[config.mk]
export PLATFORM = ihp-sg13g2
export DESIGN_NAME = dma_apb_port_arbiter
export DESIGN_NICKNAME = d
export VERILOG_FILES = /design/src/rtl/common_cells_pkg.sv /design/src/rtl/dma_rr_picker.sv /design/src/rtl/dma_apb_port_arbiter.sv
export SDC_FILE = /design/constraint.sdc
export NUM_CORES = 1
export LEC_CHECK = 0
export BUFFER_PORTS_ARGS = -buffer_cell sg13g2_buf_4
export CELL_PAD_IN_SITES_DETAIL_PLACEMENT = 1
export CELL_PAD_IN_SITES_GLOBAL_PLACEMENT = 2
export CORE_MARGIN = 35
export CORE_UTILIZATION = 20
export DETAILED_ROUTE_END_ITERATION = 6
export GPL_TIMING_DRIVEN = 0
export MAX_ROUTING_LAYER = Metal4
export PLACE_DENSITY_LB_ADDON = 0.1
export SYNTH_ARGS = -nofsm -noshare
export SYNTH_HDL_FRONTEND = slang
export SYNTH_SLANG_ARGS = --single-unit
[constraint.sdc]
create_clock -name clk -period 1.3 [get_ports clk]
set_input_delay 0.195 -clock clk [delete_from_list [all_inputs] [get_ports clk]]
set_output_delay 0.195 -clock clk [all_outputs]
set_load 0.02 [all_outputs]
[src/rtl/common_cells_pkg.sv]
// rtl/common_cells_pkg.sv - shared FSM encoding and helpers for the DMA/APB port arbiter
package common_cells_pkg;

    localparam int APB_ARB_FSM_WIDTH = 2;

    typedef enum logic [APB_ARB_FSM_WIDTH-1:0] {
        FSM_APB_ARB_IDLE    = 2'b00,
        FSM_APB_ARB_GRANT   = 2'b01,
        FSM_APB_ARB_RELEASE = 2'b10
    } apb_arb_state_e;

    // Beat counter add that sticks at all-ones instead of wrapping.
    function automatic logic [15:0] beat_sat_add(input logic [15:0] cnt, input logic [1:0] inc);
        logic [16:0] sum;
        sum = {1'b0, cnt} + {15'b0, inc};
        return sum[16] ? 16'hFFFF : sum[15:0];
    endfunction

endpackage

[src/rtl/dma_rr_picker.sv]
// rtl/dma_rr_picker.sv - combinational round-robin search: first requester at or after ptr, with wrap
module dma_rr_picker #(
    parameter int N  = 4,
    parameter int PW = (N > 1) ? $clog2(N) : 1
) (
    input  logic [N-1:0]  i_req,
    input  logic [PW-1:0] i_ptr,
    output logic [N-1:0]  o_gnt,
    output logic [PW-1:0] o_idx,
    output logic          o_valid
);

    logic w_found;

    always_comb begin
        int j;
        o_gnt   = '0;
        o_idx   = '0;
        w_found = 1'b0;
        j       = 0;
        for (int k = 0; k < N; k++) begin
            j = int'(i_ptr) + k;
            if (j >= N) begin
                j = j - N;
            end
            if (!w_found && i_req[j]) begin
                w_found  = 1'b1;
                o_gnt[j] = 1'b1;
                o_idx    = PW'(j);
            end
        end
    end

    assign o_valid = |i_req;

endmodule

[src/rtl/dma_apb_port_arbiter.sv]
// rtl/dma_apb_port_arbiter.sv - round-robin, transfer-locked sharing of one DMA<->APB FIFO port
// Optional idle-beat watchdog: define DMA_APB_ARB_WDOG_EN.
module dma_apb_port_arbiter
    import common_cells_pkg::*;
#(
    parameter int NUM_CH         = 4,
    parameter int APB_SVL        = 4,
    parameter int APB_ADDR_WIDTH = 16,
    parameter int APB_DATA_WIDTH = 16,
    parameter int WDOG_CYCLES    = 1024,
    parameter int PSEL_W         = (APB_SVL > 1) ? $clog2(APB_SVL) : 1
) (
    input  logic                              clk,
    input  logic                              reset,
    input  logic                              enable,
    input  logic [NUM_CH-1:0]                 i_ch_req,
    input  logic [NUM_CH-1:0]                 i_ch_done,
    input  logic [NUM_CH-1:0]                 i_ch_wvalid,
    input  logic [NUM_CH-1:0]                 i_ch_rready,
    input  logic [NUM_CH-1:0]                 i_ch_pwrite,
    input  logic [NUM_CH*PSEL_W-1:0]          i_ch_psel,
    input  logic [NUM_CH*APB_DATA_WIDTH-1:0]  i_ch_pdata,
    input  logic [NUM_CH*APB_ADDR_WIDTH-1:0]  i_ch_paddr,
    output logic [NUM_CH-1:0]                 o_ch_gnt,
    output logic [NUM_CH-1:0]                 o_ch_full,
    output logic [NUM_CH-1:0]                 o_ch_empty,
    output logic [APB_DATA_WIDTH-1:0]         o_ch_pdata,
    output logic [NUM_CH-1:0]                 o_ch_abort,
    input  logic                              i_dma2apb_full,
    input  logic                              i_apb2dma_empty,
    input  logic [APB_DATA_WIDTH-1:0]         i_apb_pdata,
    output logic                              o_dma2apb_wvalid,
    output logic                              o_apb2dma_rready,
    output logic                              o_apb_pwrite,
    output logic [PSEL_W-1:0]                 o_apb_psel,
    output logic [APB_DATA_WIDTH-1:0]         o_apb_pdata,
    output logic [APB_ADDR_WIDTH-1:0]         o_apb_paddr,
    output logic                              o_busy,
    output logic [15:0]                       o_beat_cnt
);

    localparam int CH_W = (NUM_CH > 1) ? $clog2(NUM_CH) : 1;

    if (NUM_CH < 2 || NUM_CH > 8) begin : g_bad_num_ch
        $error("NUM_CH must be within 2..8");
    end
    if (WDOG_CYCLES < 2) begin : g_bad_wdog
        $error("WDOG_CYCLES must be at least 2");
    end

    apb_arb_state_e      r_state;
    logic [NUM_CH-1:0]   r_gnt;
    logic [CH_W-1:0]     r_winner;
    logic [CH_W-1:0]     r_rr_ptr;
    logic [15:0]         r_beat_cnt;

    logic [NUM_CH-1:0]   w_pick_oh;
    logic [CH_W-1:0]     w_pick_idx;
    logic                w_pick_valid;
    logic                w_push;
    logic                w_pop;
    logic [1:0]          w_inc;
    logic                w_end_xfer;

    dma_rr_picker #(
        .N  (NUM_CH),
        .PW (CH_W)
    ) u_picker (
        .i_req   (i_ch_req),
        .i_ptr   (r_rr_ptr),
        .o_gnt   (w_pick_oh),
        .o_idx   (w_pick_idx),
        .o_valid (w_pick_valid)
    );

    // Beat gating is purely combinational so granted beats see no extra latency.
    assign w_push = (|(i_ch_wvalid & r_gnt)) && !i_dma2apb_full;
    assign w_pop  = (|(i_ch_rready & r_gnt)) && !i_apb2dma_empty;
    assign w_inc  = {1'b0, w_push} + {1'b0, w_pop};

    assign o_dma2apb_wvalid = w_push;
    assign o_apb2dma_rready = w_pop;
    assign o_ch_full        = {NUM_CH{i_dma2apb_full}} | ~r_gnt;
    assign o_ch_empty       = {NUM_CH{i_apb2dma_empty}} | ~r_gnt;
    assign o_ch_pdata       = i_apb_pdata;
    assign o_ch_gnt         = r_gnt;
    assign o_busy           = (r_state != FSM_APB_ARB_IDLE);
    assign o_beat_cnt       = r_beat_cnt;

    assign w_end_xfer = i_ch_done[r_winner] || !i_ch_req[r_winner];

    // AND-OR mux: with no grant every downstream field collapses to zero.
    always_comb begin
        o_apb_pwrite = 1'b0;
        o_apb_psel   = '0;
        o_apb_pdata  = '0;
        o_apb_paddr  = '0;
        for (int i = 0; i < NUM_CH; i++) begin
            if (r_gnt[i]) begin
                o_apb_pwrite = o_apb_pwrite | i_ch_pwrite[i];
                o_apb_psel   = o_apb_psel   | i_ch_psel[i*PSEL_W +: PSEL_W];
                o_apb_pdata  = o_apb_pdata  | i_ch_pdata[i*APB_DATA_WIDTH +: APB_DATA_WIDTH];
                o_apb_paddr  = o_apb_paddr  | i_ch_paddr[i*APB_ADDR_WIDTH +: APB_ADDR_WIDTH];
            end
        end
    end

`ifdef DMA_APB_ARB_WDOG_EN
    localparam int WDOG_W = $clog2(WDOG_CYCLES);

    logic [WDOG_W-1:0]   r_wdog;
    logic [NUM_CH-1:0]   r_abort;

    assign o_ch_abort = r_abort;
`else
    assign o_ch_abort = '0;
`endif

    always_ff @(posedge clk) begin
        if (reset) begin
            r_state    <= FSM_APB_ARB_IDLE;
            r_gnt      <= '0;
            r_winner   <= '0;
            r_rr_ptr   <= '0;
            r_beat_cnt <= '0;
`ifdef DMA_APB_ARB_WDOG_EN
            r_wdog     <= '0;
            r_abort    <= '0;
`endif
        end else begin
`ifdef DMA_APB_ARB_WDOG_EN
            r_abort <= '0;
`endif
            case (r_state)
                FSM_APB_ARB_IDLE: begin
                    if (enable && w_pick_valid) begin
                        r_state    <= FSM_APB_ARB_GRANT;
                        r_gnt      <= w_pick_oh;
                        r_winner   <= w_pick_idx;
                        r_beat_cnt <= '0;
`ifdef DMA_APB_ARB_WDOG_EN
                        r_wdog     <= '0;
`endif
                    end
                end

                FSM_APB_ARB_GRANT: begin
                    r_beat_cnt <= beat_sat_add(r_beat_cnt, w_inc);
                    if (w_end_xfer) begin
                        r_state <= FSM_APB_ARB_RELEASE;
                        r_gnt   <= '0;
                    end
`ifdef DMA_APB_ARB_WDOG_EN
                    else if (w_inc != 2'd0) begin
                        r_wdog <= '0;
                    end else if (r_wdog == WDOG_W'(WDOG_CYCLES - 1)) begin
                        r_abort[r_winner] <= 1'b1;
                        r_state           <= FSM_APB_ARB_RELEASE;
                        r_gnt             <= '0;
                        r_wdog            <= '0;
                    end else begin
                        r_wdog <= r_wdog + WDOG_W'(1);
                    end
`endif
                end

                FSM_APB_ARB_RELEASE: begin
                    r_state  <= FSM_APB_ARB_IDLE;
                    r_gnt    <= '0;
                    r_rr_ptr <= (r_winner == CH_W'(NUM_CH - 1)) ? '0 : r_winner + CH_W'(1);
                end

                default: begin
                    r_state <= FSM_APB_ARB_IDLE;
                    r_gnt   <= '0;
                end
            endcase
        end
    end

endmodule

==> results of run 1 <==
-- flip-flops by register name, indices dropped and copies added, names as in the netlist --
register / cells
r_rr_ptr: 2
r_state: 2
o_ch_gnt: 4
o_beat_cnt: 16
r_winner: 2
-- worst min-delay path by stage --
stage	to	cells past startpoint	startpoint
final	o_ch_gnt[0]$_SDFFE_PP0P_	3	i_ch_req[0]
after global routing	o_ch_gnt[0]$_SDFFE_PP0P_	3	i_ch_req[0]
after CTS	o_ch_gnt[0]$_SDFFE_PP0P_	3	i_ch_req[0]
after detailed placement	o_beat_cnt[14]$_SDFFE_PP0P_	2	o_beat_cnt[14]$_SDFFE_PP0P_
after global placement	o_beat_cnt[14]$_SDFFE_PP0P_	2	o_beat_cnt[14]$_SDFFE_PP0P_
after floorplan	o_beat_cnt[14]$_SDFFE_PP0P_	2	r_state[1]$_SDFFE_PP0P_
-- stage by stage --
stage	area [µm²]	cells	total power [W]
floorplan	4690	398	0.00137
global placement	8190	639	0.00186
detailed placement	8380	666	0.00189
CTS	8910	699	0.00242
global route	9160	705	0.00252
finish	9160	705	0.00242
-- layout by cell type, fill, tap and decap left out, types with 3 or more instances in the layout --
master and instances:
buf_4 248, a22oi_1 77, buf_1 59, nand2_1 51, tiehi 26, buf_2 25
a21oi_1 21, nand2b_1 17, nand3_1 17, buf_8 17, dfrbpq_1 17, o21ai_1 16
inv_1 13, nor2b_1 13, nor2_1 12, a21o_1 9, dfrbpq_2 9, nand4_1 8
or2_1 6, nand3b_1 5, nor3_1 4, tielo 4, a21oi_2 3, and2_1 3
nor2_2 3, nor4_1 3
-- synthesized netlist by cell type --
cell type	count
or3_1	1
mux2_1	1
nand3_1	17
or2_1	6
nor2b_1	15
nor2_2	1
a21oi_1	22
a21oi_2	2
buf_2	3
a221oi_1	2
nor2_1	14
tiehi	1
dfrbpq_1	26
nor3_2	1
o21ai_1	16
nor3_1	4
a21o_1	9
nand2_1	51
nor4_1	5
buf_1	41
mux4_1	1
nand2b_1	18
nand3b_1	5
tielo	1
a22oi_1	77
or4_1	2
inv_1	11
buf_4	2
xor2_1	1
nand4_1	8
and2_1	3
and3_1	2
xnor2_1	1
-- kinds of logic after synthesis --
| logic type | after synthesis |
|---|---|
| xor gates and xnor gates | 2 |
| and+or+nand+nor | 153 |
| DFF | 26 |
| muxes | 2 |
| other | 2 |
| buffers and inverters | 57 |
| AOI/OAI and AO/OA | 128 |
-- routing by layer --
metal	GRT usage	part of all wire	vias up
Metal3	0.147	0.54	16
Metal2	0.159	0.46	1899
Metal4	0	0.0013	0
Metal5	-	0	-
Metal1	-	-	2008
-- layout make-up --
type	instances	share of cell area
Sequential cell	26	0.141
Clock inverter	2	0.00119
Inverter	11	0.00654
Timing Repair Buffer	300	0.461
Clock buffer	5	0.0129
Tie cell	30	0.0238
Multi-Input combinational cell	285	0.309
Buffer	46	0.0446
-- tightest hold or removal path, delay by kind of cell --
kind,cells,cell delay [ps]
buffers and inverters,1,60
AOI/OAI and AO/OA,1,50
and+or+nand+nor,1,40
-- what timing repair did --
item	in CTS	in global routing
pin swaps	19	31
setup buffers	29	10
resized for setup	55	33
endpoints found under the setup margin	58	49
gates cloned	0	0
-- where the power goes --
| part | switching [W] | internal [W] | total (W) |
|---|---|---|---|
| sequential | 0.00000899 | 0.00110 | 0.00111 |
| combinational | 0.000352 | 0.000460 | 0.000812 |
| clock | 0.000211 | 0.000289 | 0.000501 |
==> results.py, run 1 <==
metrics = {
    "synth": {
        "synth_area_per_cell_um2": 12.1,
        "synth_comb_area_leader": "compound AO/OA/AOI/OAI gates",
        "synth_cells": 370,
        "post_synth_xor_area_fraction": 0.00648,
        "ys_ff_latch": 26,
        "synth_top_area_cell": "dfrbpq_1",
        "synthMuxAreaShare": 0.0125,
        "synth_area_leaders": "dfrbpq_1, a22oi_1, nand2_1, buf_1, a21oi_1",
        "ys_seq_area_frac": 0.284,
        "syn-cell-area_mm2": 0.00449,
        "yosysWarningCount": 1,
        "synth-simple-area-share": 0.300,
        "synth_top_area_frac": 0.284,
        "yosysUniqueCellTypes": 33,
        "synth_compound_area_frac": 0.302,
    },
    "place": {
        "pre_cts_ws_ps": -350,
        "port_buffers": 241,
        "place_congestion": 0.846,
        "place_hpwl_um": 26400,
    },
    "floorplan": {
        "io_pins": 263,
        "die_h_um": 220,
        "core-area_mm2": 0.0214,
        "start_util": 0.209,
        "num_rows": 38,
        "dieArea_mm2": 0.0483,
        "die_w_um": 220,
        "n_tap_cell": 0,
    },
    "final_layout": {
        "fin_nets": 882,
        "regArea_mm2": 0.00129,
        "multi_input_area_mm2": 0.00283,
        "n_antenna_cell": 0,
        "nFillCells": 1596,
        "final_util": 0.427,
        "layout-drive-gt1-share": 0.444,
        "area_growth_pct": 104,
    },
    "route": {
        "wl_metal4_um": 39,
        "wirelength_um": 29400,
        "drt_iter0_drc": 141,
        "drtAntennaViolNets": 0,
        "drt-wirelength-per-cell_um": 41.7,
        "wl_metal2_um": 13600,
        "detailedRoute.firstPassIterationCount": 4,
        "num_vias": 3923,
        "vias_per_cell": 5.56,
        "drc": 0,
        "wl_metal3_um": 15800,
    },
    "timing": {
        "grt_setup_unrepaired": "yes",
        "finalSetupViolations": 0,
        "holdWs_ps": 229,
        "maxSlewViolCount": 0,
        "fin_crit_sh": 0.991,
        "finalSetupTns_ps": 0,
        "clock.fmax_ghz": 0.776,
        "min_period_ps": 1290,
        "max_slew_margin": 0.882,
        "timing.final.ws_setup_ps": 11.8,
        "drv_fanout": 0,
        "worst-slew-pin-transition_ps": 295,
        "hold_viol": 0,
        "finClkSkew_ps": 1.52,
    },
    "critical_path": {
        "worstSetupStartpointType": "flip-flop",
        "regToRegStartpoint": "o_ch_gnt[0]$_SDFFE_PP0P_",
        "end_kind": "flip-flop",
        "slowest_delay_ps": 200,
        "arrival_ps": 1320,
        "rr_worst_depth": 9,
        "cp.depth": 9,
        "cp.required_ps": 1330,
        "crit_type": "reg -> reg",
        "critical_path_buf_inv_count": 3,
        "cpMaxStageDelayCell": "dfrbpq_2",
        "cp_top_family": "compound AO/OA/AOI/OAI gates",
        "setup.worst_path.end": "o_beat_cnt[2]$_SDFFE_PP0P_",
        "r2r_slack_ps": 10,
        "path_common_cell": "buf_2",
        "worstSetupStartpoint": "o_ch_gnt[0]$_SDFFE_PP0P_",
        "path_max_fanout": 5,
        "cp_cell_sequence": "a22oi_1 > a21oi_2 > a221oi_1 > buf_2 > or4_1 > buf_8 > buf_2 > o21ai_1 > a21o_1",
        "r2r_end": "o_beat_cnt[2]$_SDFFE_PP0P_",
    },
    "run_status": {
        "status": "completed",
    },
    "clocking": {
        "clkLatencyLatePin_ps": 150,
        "clk_path_buf_depth": 2,
        "clock_sinks": 26,
        "clkSlewWorstSetupHoldPaths_ps": 30,
        "cts-root-buf": "buf_8",
        "cts_buffers": 5,
        "hold_buffers": 0,
        "cts_htree_levels": 2,
        "cts_tree": "done",
    },
    "pwr": {
        "max-vdd-ir-drop_v": 0.00401,
        "p_leak_nw": 785,
        "power.density_mw_per_mm2": 265,
    },
    "global_routing": {
        "grt_pass1_wl_um": 39200,
        "antenna_found_initial": 0,
        "grt_overflow_total": 0,
        "track_usage": 0.105,
        "grt_max_degree": 9,
        "grt_pass1_vias": 4135,
    },
    "flow_run": {
        "max_cap_violations": 0,
    },
    "hold_path": {
        "hold_class": "in -> reg",
    },
}
(Power assumes the default switching activity.)
==> inputs of run 2 (changes only) <==
Settings changed: ABC_AREA from default to 1, CORE_MARGIN 35 to default, CORE_UTILIZATION 20 to 22.
Clock period 1.3 ns to 1.5 ns, I/O delays scaled along.
==> results.py, run 2 <==
metrics = {
    "critical_path": {
        "path_max_fanout": 3,
        "regToRegStartpoint": "o_ch_gnt[1]$_SDFFE_PP0P_",
        "r2r_end": "o_beat_cnt[4]$_SDFFE_PP0P_",
        "crit_type": "reg -> reg",
        "r2r_slack_ps": -440,
        "worstSetupStartpointType": "flip-flop",
        "rr_worst_depth": 18,
        "arrival_ps": 1970,
        "end_kind": "flip-flop",
        "worstSetupStartpoint": "o_ch_gnt[1]$_SDFFE_PP0P_",
        "cp.required_ps": 1530,
        "setup.worst_path.end": "o_beat_cnt[4]$_SDFFE_PP0P_",
    },
    "final_layout": {
        "n_antenna_cell": 0,
        "final_cell_mix": "buf_4, nand2_1, buf_1, nand4_1, nand2_2",
        "fin_nets": 1028,
        "design_area_mm2": 0.00986,
        "nFillCells": 1816,
        "final_common_cell": "buf_4",
        "largest_register_ffs": 16,
        "layout-drive-gt1-share": 0.412,
        "area_growth_pct": 89.2,
    },
    "synth": {
        "synthTopCellsByCount": "nand2_1, buf_1, nand4_1",
        "syn-cell-area_mm2": 0.00521,
        "synth_area_per_cell_um2": 10.4,
        "ys_seq_area_frac": 0.244,
        "yosysUniqueCellTypes": 25,
        "yosysWarningCount": 1,
        "ys_ff_latch": 26,
        "synth_area_leaders": "nand2_1, dfrbpq_1, nand4_1, nand2_2, buf_1",
        "synth-main-ff-cell": "dfrbpq_1",
        "synth_top_area_frac": 0.280,
        "synth_cells": 499,
        "post-synth-top-count-cell": "nand2_1",
        "synth_top_area_cell": "nand2_1",
    },
    "floorplan": {
        "dieArea_mm2": 0.0357,
        "core-area_mm2": 0.0232,
        "n_tap_cell": 0,
        "die_h_um": 189,
        "io_pins": 263,
        "num_rows": 40,
        "start_util": 0.224,
        "die_w_um": 189,
    },
    "global_routing": {
        "track_usage": 0.134,
        "antenna_found_initial": 0,
        "grt_max_degree": 9,
        "grt_pass1_wl_um": 38700,
        "grt_pass1_vias": 4754,
        "grt_overflow_total": 0,
    },
    "clocking": {
        "clkLatencyLatePin_ps": 150,
        "cts_htree_levels": 2,
        "cts_buffers": 5,
        "clk_path_buf_depth": 2,
        "clkSlewWorstSetupHoldPaths_ps": 30,
        "clock_sinks": 26,
        "cts-root-buf": "buf_8",
        "hold_buffers": 0,
        "cts_tree": "done",
    },
    "hold_path": {
        "hold_class": "reg -> reg",
        "holdPathStages": 1,
    },
    "route": {
        "drt_iter0_drc": 142,
        "num_vias": 4351,
        "drt-wirelength-per-cell_um": 30.9,
        "drtAntennaViolNets": 0,
        "detailedRoute.firstPassIterationCount": 4,
        "wl_metal4_um": 216,
        "wl_metal2_um": 13000,
        "drc": 0,
        "vias_per_cell": 5.11,
        "wl_metal3_um": 13100,
        "wirelength_um": 26300,
    },
    "timing": {
        "min_period_ps": 1940,
        "maxSlewViolCount": 0,
        "fin_crit_sh": 1.30,
        "finClkSkew_ps": 4.96,
        "hold_viol": 0,
        "max_slew_margin": 0.896,
        "finalSetupViolations": 17,
        "drv_fanout": 0,
        "timing.final.ws_setup_ps": -443,
        "grt_setup_unrepaired": "yes",
        "worst-slew-pin-transition_ps": 261,
        "clock.fmax_ghz": 0.515,
    },
    "place": {
        "pre_cts_ws_ps": -930,
        "place_congestion": 0.818,
        "port_buffers": 241,
        "dpl-instance-area_mm2": 0.00910,
        "place_hpwl_um": 22800,
    },
    "pwr": {
        "power.density_mw_per_mm2": 304,
        "max-vdd-ir-drop_v": 0.00597,
        "p_leak_nw": 826,
    },
    "run_status": {
        "violations": "setup timing",
        "status": "finished with violations",
    },
    "flow_run": {
        "max_cap_violations": 0,
    },
}
## run 2: routing by layer
layer,part of all wire,GRT usage,vias up
Metal5,0,-,-
Metal3,0.50,0.169,36
Metal4,0.0082,0.000749,0
Metal2,0.49,0.223,2029
Metal1,-,-,2286
## run 2: cells by family after synthesis
| logic type | after synthesis | share of synthesized area |
|---|---|---|
| compound gates | 35 | 0.0637 |
| other cells | 2 | 0.00279 |
| buf+inv | 85 | 0.108 |
| xor+xnor | 10 | 0.0279 |
| simple gates | 341 | 0.553 |
| flops | 26 | 0.244 |
## run 2: power by group
part	internal, W	switching [W]
Combinational	0.000732	0.000793
Sequential	0.00100	0.0000335
Clock	0.000251	0.000182
Total	0.00198	0.00101
## run 2: repair_timing
action | CTS | global route
endpoints found under the hold margin | 0 | 0
setup buffers | 71 | 6
pin swaps | 16 | 16
resized for setup | 37 | 29
endpoints found under the setup margin | 53 | 56
## run 2: layout make-up
type                    instances  area, µm²  area share
inverters                      40        229      0.0232
clock buffers                   5        118      0.0120
flip-flops and latches         26       1290       0.130
tie cells                      30        218      0.0221
repair buffers                322       4260       0.432
plain buffers                  40        316      0.0320
multi-input cells             386       3420       0.347
clock inverters                 2       10.9     0.00110
## run 2: critical path: stages, from the launching register on
cell	delay [ps]
dfrbpq_2	210
nand2_2	50
nand2_2	50
o21ai_1	110
nor2_2	80
inv_2	30
o21ai_1	70
nand4_1	190
nor3_2	110
nand4_1	150
nor3_2	120
nand4_1	170
nor2_2	110
nand2_2	90
buf_8	100
buf_4	80
nand2_2	40
nand2_2	50
nand2_2	30
## run 2: how the worst min path moves through the flow
stage	start	to
after global routing	o_beat_cnt[0]$_SDFFE_PP0P_	o_beat_cnt[0]$_SDFFE_PP0P_
after global placement	o_beat_cnt[0]$_SDFFE_PP0P_	o_beat_cnt[0]$_SDFFE_PP0P_
after detailed placement	o_beat_cnt[0]$_SDFFE_PP0P_	o_beat_cnt[0]$_SDFFE_PP0P_
after floorplan	r_winner[1]$_SDFFE_PP0P_	r_rr_ptr[1]$_SDFFE_PP0P_
after CTS	o_beat_cnt[0]$_SDFFE_PP0P_	o_beat_cnt[0]$_SDFFE_PP0P_
final	r_winner[0]$_SDFFE_PP0P_	r_rr_ptr[0]$_SDFFE_PP0P_
## run 2: through the flow
| stage | utilization | hold WS, ps | std cells | setup TNS (ps) | total power [W] |
|---|---|---|---|---|---|
| after floorplan | - | 335 | 527 | -4840 | 0.00163 |
| after global placement | 0.385 | 316 | 768 | -10200 | 0.00241 |
| after detailed placement | 0.392 | 316 | 791 | -13120 | 0.00246 |
| after CTS | 0.423 | 324 | 859 | -7610 | 0.00297 |
| after global routing | 0.425 | 352 | 851 | -10710 | 0.00315 |
| final | 0.425 | 317 | 851 | -7100 | 0.00299 |
==> inputs of run 3 (changes only) <==
Settings changed: BUFFER_PORTS_ARGS -buffer_cell sg13g2_buf_4 to default, CORE_UTILIZATION 22 to 34, DONT_BUFFER_PORTS from default to 1, SLEW_MARGIN from default to 15.
==> results.py, run 3 (synthesis results as in run 2) <==
metrics = {
    "run_status": {
        "status": "finished with violations",
        "violations": "setup timing",
    },
    "global_routing": {
        "antenna_found_initial": 0,
        "track_usage": 0.135,
        "grt_overflow_total": 0,
        "top_usage_layer": "Metal2",
        "metal4_usage": 0,
        "grt_max_degree": 9,
        "gr-usage-metal2": 0.246,
        "grt_pass1_vias": 3465,
        "use_metal3": 0.154,
        "grt_pass1_wl_um": 27600,
    },
    "clocking": {
        "cts-root-buf": "buf_4",
        "clkLatencyLatePin_ps": 200,
        "clk_path_buf_depth": 2,
        "cts_buffers": 5,
        "clkSlewWorstSetupHoldPaths_ps": 50,
        "clock_sinks": 26,
        "cts_tree": "done",
        "cts_htree_levels": 2,
    },
    "route": {
        "drt-wirelength-per-cell_um": 33.4,
        "drc": 0,
        "wirelength_um": 19100,
        "drtAntennaViolNets": 0,
        "detailedRoute.firstPassIterationCount": 4,
        "vias_per_cell": 5.84,
        "num_vias": 3338,
        "drt_iter0_drc": 167,
    },
    "floorplan": {
        "num_rows": 32,
        "start_util": 0.349,
        "dieArea_mm2": 0.0252,
        "io_pins": 263,
        "core-area_mm2": 0.0149,
        "n_tap_cell": 0,
        "die_w_um": 159,
        "die_h_um": 159,
    },
    "timing": {
        "drv_fanout": 0,
        "hold_viol": 0,
        "clock.fmax_ghz": 0.484,
        "finalSetupTns_ps": -8520,
        "grt_setup_unrepaired": "yes",
        "maxSlewViolCount": 0,
        "fin_crit_sh": 1.38,
        "timing.final.ws_setup_ps": -565,
        "finClkSkew_ps": 1.57,
        "min_period_ps": 2060,
        "worst-slew-pin-transition_ps": 389,
        "finalSetupViolations": 16,
        "max_slew_margin": 0.845,
        "holdWs_ps": 288,
    },
    "critical_path": {
        "cp.required_ps": 1580,
        "path_max_fanout": 8,
        "arrival_ps": 2150,
        "crit_type": "reg -> reg",
        "end_kind": "flip-flop",
        "worstSetupStartpointType": "flip-flop",
    },
    "final_layout": {
        "design_area_mm2": 0.00601,
        "fin_cells": 572,
        "fin_nets": 749,
        "final_common_cell": "nand2_1",
        "n_antenna_cell": 0,
        "area_growth_pct": 15.4,
        "layout-drive-gt1-share": 0.168,
        "largest_register_ffs": 16,
        "final_cell_mix": "nand2_1, buf_1, nand4_1, inv_1, nand2_2",
    },
    "hold_path": {
        "hold_class": "in -> reg",
    },
    "pwr": {
        "p_leak_nw": 517,
        "power.density_mw_per_mm2": 366,
        "max-vdd-ir-drop_v": 0.00514,
        "total_power_w": 0.00220,
    },
    "place": {
        "placedCellCount": 550,
        "dpl-instance-area_mm2": 0.00561,
        "place_congestion": 0.822,
        "place_hpwl_um": 16800,
        "port_buffers": 0,
    },
    "flow_run": {
        "max_cap_violations": 0,
    },
}
## run 3: timing repair
action                     CTS  global route
setup endpoints to repair   57            51
pin swaps                    8             9
gates cloned                 0             0
setup buffers               13             5
resized for setup           32            20
hold buffers                 0             0
## run 3: worst paths after layout
kind	startpoint	end	slack, ps	cells past startpoint
max	o_ch_gnt[2]$_SDFFE_PP0P_	o_beat_cnt[8]$_SDFFE_PP0P_	-560	19
min	reset	o_ch_gnt[2]$_SDFFE_PP0P_	290	2
max reg2reg	o_ch_gnt[2]$_SDFFE_PP0P_	o_beat_cnt[8]$_SDFFE_PP0P_	-560	19
min reg2reg	r_winner[1]$_SDFFE_PP0P_	r_winner[1]$_SDFFE_PP0P_	370	2
## run 3: where the power goes
group | internal, W | switching [W]
Clock | 0.000128 | 0.000158
Combinational | 0.000259 | 0.000621
Sequential | 0.000996 | 0.0000416
Total | 0.00138 | 0.000821
## run 3: per-layer routing
layer | wire length (µm) | vias up
Metal2 | 10400 | 1566
Metal1 | - | 1724
Metal5 | 0 | -
Metal4 | 217 | 0
Metal3 | 8550 | 48
## run 3: per-stage QoR
| step | util | worst slack [ps] |
|---|---|---|
| floorplan | - | -342 |
| global placement | 0.365 | -668 |
| detailed placement | 0.376 | -1000 |
| CTS | 0.396 | -622 |
| global route | 0.403 | -773 |
| finish | 0.403 | -565 |
## run 3: area by class of cell
class | count | area, µm²
plain buffers | 43 | 357
clock buffers | 5 | 72.6
inverters | 40 | 225
flip-flops and latches | 26 | 1280
repair buffers | 40 | 446
fillers | 1219 | 8910
multi-input cells | 386 | 3400
tie cells | 30 | 218
clock inverters | 2 | 10.9
## run 3: worst max-delay path, cell delays in order, from the launching register on
cell      delay (ps)
dfrbpq_2         260
nand2_2           70
nand2_2           50
nor2_2            40
nor2b_2          120
nor2b_2           60
o21ai_1          150
nand4_1          120
buf_2            110
nor3_2            70
nand4_1          140
nor3_2           120
nand4_1          170
nor2_2           110
nand2_2           80
buf_8            100
buf_16            80
nand2_2           30
nand2_2           50
nand2_2           30
